--- src/rtl/icache_direct.sv ---
// Direct-mapped, read-only instruction cache: 16 one-word frames between fetch and memory.
// Hits return combinationally; a miss fetches one word, fills the frame, then hits.
module icache_direct #(
    parameter int NFRAMES = 16,
    parameter int CNT_W   = 32
) (
    input  logic             CLK,
    input  logic             RST,
    input  logic             imemREN,
    input  logic [31:0]      imemaddr,
    output logic             ihit,
    output logic [31:0]      imemload,
    output logic             iREN,
    output logic [31:0]      iaddr,
    input  logic             iwait,
    input  logic [31:0]      iload,
    input  logic             flush,
    output logic [CNT_W-1:0] hit_count,
    output logic [CNT_W-1:0] miss_count
);

    localparam int ITAG_W = 26;
    localparam int IIDX_W = 4;
    localparam int IBYT_W = 2;

    typedef struct packed {
        logic [ITAG_W-1:0] tag;
        logic [IIDX_W-1:0] idx;
        logic [IBYT_W-1:0] bytoff;
    } icachef_t;

    typedef enum logic {IDLE, FETCH} state_t;

    state_t              r_state;
    logic [31:0]         r_iaddr;
    logic                r_iren;
    logic [CNT_W-1:0]    r_hit_count;
    logic [CNT_W-1:0]    r_miss_count;
    logic [NFRAMES-1:0]  r_valid;
    logic [ITAG_W-1:0]   r_tag  [NFRAMES];
    logic [31:0]         r_data [NFRAMES];

    icachef_t            w_req;
    icachef_t            w_fa;
    logic                w_match;
    logic                w_miss;
    logic                w_fill;
    logic                w_unused;

    assign w_req    = imemaddr;
    assign w_fa     = r_iaddr;
    assign w_unused = ^{w_req.bytoff, w_fa.bytoff};

    assign w_match  = r_valid[w_req.idx] && (r_tag[w_req.idx] == w_req.tag);
    assign w_miss   = (r_state == IDLE) && imemREN && !w_match && !flush;
    // Flush discards a fill landing in the same cycle.
    assign w_fill   = (r_state == FETCH) && !iwait && !flush;

    // NOTE: every output of a combinational block gets a default first so no latch is inferred.
    always_comb begin
        ihit     = 1'b0;
        imemload = '0;
        if (!RST && (r_state == IDLE) && imemREN && w_match && !flush) begin
            ihit     = 1'b1;
            imemload = r_data[w_req.idx];
        end
    end

    // NOTE: sequential state uses non-blocking assignments so all registers update together at the edge.
    always_ff @(posedge CLK) begin
        if (RST) begin
            r_state      <= IDLE;
            r_iren       <= 1'b0;
            r_iaddr      <= '0;
            r_hit_count  <= '0;
            r_miss_count <= '0;
        end else begin
            if (ihit && (r_hit_count != '1))
                r_hit_count <= r_hit_count + 1'b1;
            case (r_state)
                IDLE: begin
                    if (w_miss) begin
                        r_state <= FETCH;
                        r_iren  <= 1'b1;
                        r_iaddr <= {imemaddr[31:2], 2'b00};
                        if (r_miss_count != '1)
                            r_miss_count <= r_miss_count + 1'b1;
                    end
                end
                FETCH: begin
                    if (flush || !iwait) begin
                        r_state <= IDLE;
                        r_iren  <= 1'b0;
                        r_iaddr <= '0;
                    end
                end
                default: r_state <= IDLE;
            endcase
        end
    end

    always_ff @(posedge CLK) begin
        if (RST)
            r_valid <= '0;
        else if (flush)
            r_valid <= '0;
        else if (w_fill)
            r_valid[w_fa.idx] <= 1'b1;
    end

    // NOTE: tag and data arrays are left unreset; the valid bits alone gate their use.
    always_ff @(posedge CLK) begin
        if (!RST && w_fill) begin
            r_tag[w_fa.idx]  <= w_fa.tag;
            r_data[w_fa.idx] <= iload;
        end
    end

    assign iREN       = r_iren;
    assign iaddr      = r_iaddr;
    assign hit_count  = r_hit_count;
    assign miss_count = r_miss_count;

endmodule
--- config.mk ---
export PLATFORM = asap7
export DESIGN_NAME = icache_direct
export DESIGN_NICKNAME = d
export VERILOG_FILES = /design/src/rtl/icache_direct.sv
export SDC_FILE = /design/constraint.sdc
export NUM_CORES = 1
export LEC_CHECK = 0
export ABC_AREA = 0
export BUFFER_PORTS_ARGS = -buffer_cell BUFx4_ASAP7_75t_R
export CAP_MARGIN = 20
export CORE_MARGIN = 1.2
export CORE_UTILIZATION = 30
export CORNER = TC
export DETAILED_ROUTE_END_ITERATION = 8
export GPL_TIMING_DRIVEN = 0
export PLACE_DENSITY_LB_ADDON = 0.05
export SLEW_MARGIN = 20
export SYNTH_ARGS = -nofsm -noshare
export SYNTH_HDL_FRONTEND = slang
export SYNTH_SLANG_ARGS = --single-unit
--- constraint.sdc ---
# times in ps, capacitances in fF
create_clock -name CLK -period 470 [get_ports CLK]
set_clock_uncertainty 20 [all_clocks]
set_input_delay 23.5 -clock CLK [delete_from_list [all_inputs] [get_ports CLK]]
set_output_delay 23.5 -clock CLK [all_outputs]
set_load 10 [all_outputs]
# Word level (Yosys, flattened, before mapping)
# Memory sizes are Yosys's and may differ from the RTL's.
# Cells that the tools add are included.
# op_classes
n_addsub	2
magnitude_cmp	3
eq_ne	5
muxes	17
n_bitwise	2
n_reduce_logical	21
# ops
cell	n
$mux W32	3
$add A32 B1 Y32 const B	2
$ne A32 B32 Y1 const B	2
$pmux W32 S2	1
$eq A26 B26 Y1	1
$or A16 B16 Y16	1
$logic_and A1 B1 Y1	13
$lt A4 B5 Y1 const B	2
$mux W1	9
$bmux W1 S4	1
$demux W1 S4	1
$ge A4 B1 Y1 const B	1
$logic_not A1 Y1	4
$pmux W1 S2	2
$reduce_and A3 Y1	1
$ne A2 B1 Y1 const B	1
$ne A2 B2 Y1 const B	1
$reduce_and A2 Y1	1
$reduce_or A2 Y1	1
$logic_or A1 B1 Y1	1
$not A1 Y1	1
# totals
reg_bits	114
mem_bits_rw	928
inputBits	69
output_inout_bits	130
wordCells	58
mem_count	2
# mem_list
memory	depth	word_bits	read_ports	rd_ports_with_merged_regs	write_ports	line_no	text
r_data	16	32	1	0	1	41	logic [31:0] r_data [NFRAMES];
r_tag	16	26	1	0	1	40	logic [ITAG_W-1:0] r_tag [NFRAMES];

# Longest topological paths before layout
# depth
depth_word	8
depth_mapped	16
depth_no_buf	10

# Least setup slack after synthesis
# Ideal clock, no wire load.
# synth_path
path_kind	reg-to-reg
from	register r_hit_count[3] (netlist: hit_count[3])
to	register r_hit_count[28] (netlist: hit_count[28])
setup_time_ps	20.3
t_arrival_ps	463.6
setup_slack_ps	-34.0
path_stages_with_launch	12
path_buffers	1
synth_period_minus_slack_ps	504.0
cell_sequence	DFFHQNx1 > OR5x1 > OR5x1 > OR5x1 > OR4x1 > OR3x1 > NOR3x2 > BUFx3 > NOR2x1 > INVx1 > OR3x1 > AND3x1
# synth_between
elab_chain_len	2
elab_cells_between_ends	3
# synth_rtl
element	line_no	text
start: declaration	37	logic [CNT_W-1:0] r_hit_count;
start signal: assignment	79	r_hit_count <= r_hit_count + 1'b1;
parallel branches: the longest is 2 deep, another holds $add A32 B1 Y32	--	
# Several ways; the timed one is not identified.
# A chain may end at the register's enable or synchronous reset.

# Final worst setup path
# layout_path
from	memory r_tag[7][12]
to	output port imemload[19]
# layout_between
elab_chain_len	6
# layout_rtl
element	line_no	text
start: declaration	40	
$mem_v2 Z16 W26	--	
$eq A26 B26 Y1	54	assign w_match = r_valid[w_req.idx] && (r_tag[w_req.idx] == w_req.tag);
$logic_and A1 B1 Y1	54	
$logic_and A1 B1 Y1 (2 in series)	63	if (!RST && (r_state == IDLE) && imemREN && w_match && !flush) begin
$mux W32	63	
end: declaration	12	output logic [31:0] imemload,
# No other way between the ends.

==> flow_metrics.tcl <==
set metrics [dict create \
    io_buffers 189 \
    synth_flop_cell "DFFHQNx1" \
    violations "negative setup slack" \
    clkSinkCount 1040 \
    grt_pass1_wl_um 39900 \
    ff2ff_path_depth 14 \
    crit_type "flop to primary output" \
    drive_gt1_share_pct 39.5 \
    end_kind "primary output" \
    gr-usage-all-layers_pct 13.3 \
    m4_usage_pct 3.52 \
    r2r_setup_slack_ps -42 \
    path_max_fanout 10 \
    setup_violations 128 \
    coreArea_mm2 0.00240 \
    busiest_layer "M2" \
    hold_violations 0 \
    initial_core_util_pct 30.3 \
    m4_length_um 2610 \
    min_to "iaddr[28]$_SDFFE_PP0P_" \
    layout.nets 6568 \
    drt_wl_total_um 31000 \
    num_antenna_cells 0 \
    hold_class "input pin to flop" \
    drv_slew 0 \
    avgSynthCellArea_um2 0.124 \
    fill_cells 11934 \
    power_mw 6.51 \
    cts_root_buf "BUFx16f" \
    startpoint_type "flop" \
    hold_path_depth 7 \
    cts_tree "done" \
    synth_top_area_cell "DFFHQNx1" \
    drc_errors 0 \
    period_share_pct 129 \
    ys_seq_area_share_pct 41.7 \
    p_per_area_mw_per_mm2 7800 \
    ir_worst_vdd_uv 4300 \
    whs_ps 18.6 \
    grt_max_degree 22 \
    ys_warn_count 1 \
    period_minus_slack_ps 604 \
    place_congestion 0.614 \
    synthDominantCellAreaShare_pct 41.7 \
    wl_per_cell_um 4.42 \
    dieArea_mm2 0.00267 \
    routed-via-count 60322 \
    die_width_um 51.6 \
    fmax_ghz 1.65 \
    die-height_um 51.6 \
    grt_util_m3_pct 26.3 \
    numCtsBuffers 67 \
    wl_m3_um 14400 \
    drt_iter0_drc 1214 \
    dr.pass1.iters 6 \
    final_core_util_pct 34.7 \
    fin_tns_setup_ps -6668 \
    grt_overflow 0 \
    timing.final.ws_setup_ps -134 \
    r2r-end "hit_count[30]$_SDFFE_PP0P_" \
    ios 199 \
    grt_pass1_vias 48684 \
    syn_inst 5850 \
    place_hpwl_um 21700 \
    status "finished, violations left" \
    vias_per_cell 8.62 \
    rr_startpoint "r_tag[2][24]$_DFFE_PP_" \
    cellLeakagePower_nw 839 \
    clk_pin_slew_ps 18 \
    cts_buffer_depth 3 \
    min_from "imemaddr[28]" \
    h-tree-depth 3 \
    ys_ff_latch 1040 \
    wl_m2_um 13500 \
    rsz0062_at_grt "yes" \
    yosysUniqueCellTypes 41 \
    crit_required_ps 427 \
    clk_latency_ps 104 \
    ys_top_cells_by_area "DFFHQNx1 (42%), NAND2x1 (8.4%), AO21x1 (8.1%), OA211x2 (7.0%), OA21x2 (6.8%)" \
    synth_area_um2 727 \
    synthArstFlopShare_pct 0 \
    m2_usage_pct 33.3 \
    detail-route-antenna-nets 0 \
    arrival_ps 561 \
    relSlewSlack_pct 52.1 \
    syn_to_final_growth_pct 14.7 \
    cap_violations 0 \
    rows 181 \
    worst_pin_slew_ps 153 \
]
registers in the layout, summed over array words and instances (netlist names):
register,cells
miss_count,32
iaddr,30
hit_count,32
r_valid,16
r_state,1
iREN,1
r_data,512
r_tag,416
synth_stat cells, types with 12 or more instances:
| cell type | instances |
|---|---|
| DFFHQNx1 | 1040 |
| NAND2x1 | 697 |
| AO21x1 | 672 |
| INVx1 | 544 |
| BUFx2 | 487 |
| OA21x2 | 485 |
| OA211x2 | 439 |
| NOR2x1 | 370 |
| OR3x1 | 348 |
| AND2x2 | 327 |
| AND3x1 | 69 |
| AND4x1 | 54 |
| OR4x1 | 44 |
| OR2x2 | 42 |
| OAI21x1 | 33 |
| AOI21x1 | 26 |
| BUFx3 | 23 |
| AO211x2 | 17 |
| OR5x1 | 17 |
| AOI211x1 | 16 |
| OA33x2 | 12 |
how the worst max path moves through the flow:
stage,startpoint,to,slack [ps],cells past startpoint
floorplan,hit_count[3]$_SDFFE_PP0P_,hit_count[20]$_SDFFE_PP0P_,-22,10
global placement,imemaddr[2],imemload[12],-180,14
detailed placement,imemaddr[2],imemload[12],-179,14
CTS,r_tag[7][4]$_DFFE_PP_,imemload[12],-147,12
global route,r_tag[7][12]$_DFFE_PP_,imemload[21],-145,12
finish,r_tag[7][12]$_DFFE_PP_,imemload[19],-134,12
area by class of cell:
| cell class | instances | area, um2 | share of cell area (%) |
|---|---|---|---|
| multi-input cells | 3745 | 362 | 43.5 |
| flip-flops and latches | 1040 | 303 | 36.4 |
| repair buffers | 578 | 52.9 | 6.35 |
| plain buffers | 519 | 42.0 | 5.03 |
| clock buffers | 105 | 34.9 | 4.18 |
| inverters | 546 | 23.9 | 2.87 |
| well taps | 453 | 13.2 | 1.58 |
| clock inverters | 12 | 1.36 | 0.163 |
| tie cells | 2 | 0.0875 | 0.0105 |
where the power goes:
group          total, mW  switching (mW)  internal (mW)
clock               2.70            1.05           1.65
sequential          2.92          0.0838           2.83
combinational      0.886           0.465          0.421
through the flow:
step | instances | area (um2) | setup slack, ps
finish | 7000 | 834 | -134
detailed placement | 6493 | 760 | -179
floorplan | 5851 | 727 | -21.7
global route | 7000 | 834 | -145
CTS | 6962 | 827 | -147
global placement | 6493 | 760 | -180
cells in the final DEF, fill, tap and decap left out, types with 7 or more instances in the layout:
master / Yosys / layout
OA33x2: 12 / 12
NOR2x1: 370 / 364
NAND3x1: 11 / 11
OR4x1: 44 / 44
BUFx16f: 0 / 9
BUFx4f: 3 / 15
DFFHQNx1: 1040 / 1040
AO21x1: 672 / 672
AND3x1: 69 / 68
OA21x2: 485 / 485
BUFx10: 0 / 9
INVx3: 0 / 7
AND4x1: 54 / 52
NAND2x1: 697 / 695
AOI21x1: 26 / 26
AND2x2: 327 / 326
OA211x2: 439 / 439
AND5x1: 11 / 10
AO31x2: 9 / 9
BUFx2: 487 / 775
OAI21x1: 33 / 33
BUFx6f: 6 / 71
BUFx4: 0 / 157
OR5x1: 17 / 16
INVx1: 544 / 542
AOI211x1: 16 / 16
OR3x1: 348 / 345
BUFx3: 23 / 82
OR2x2: 42 / 42
AO211x2: 17 / 17
BUFx24: 0 / 64
BUFx12f: 0 / 20
worst max-delay path, stage by stage, from the launching register on:
cell and delay (ps):
DFFHQNx1 59, NAND2x1 11, OA211x2 40, OA33x2 45, NAND3x1 26, AND5x1 49, AND4x1 34, AND4x1 29
AND4x2 47, BUFx6f 29, BUFx12f 23, OA21x2 26, BUFx6f 23
routing by layer:
metal,vias to the layer above,part of all wire [%]
M7,-,0
M1,20850,-
M5,2,1.6
M3,3551,46
M2,35608,44
M6,0,0
M4,311,8.4
cells by family after synthesis:
kind of cell           count (synthesis)  share of synthesized area [%]
other                                  1                        0.00601
flip-flops                          1040                           41.7
AO/OA/AOI/OAI                       1739                           25.0
AND/OR/NAND/NOR                     1999                           24.6
XOR/XNOR                               6                          0.132
buffers and inverters               1065                           8.62
timing repair:
item / CTS / global route
setup endpoints to repair: 160 / 170
setup buffers: 46 / 30
endpoints found under the hold margin: 556 / 0
pin swaps: 46 / 63
hold buffers: 299 / 0
gates cloned: 7 / 9
resized for setup: 148 / 67
Note: power is estimated with default switching activity, not from simulation.
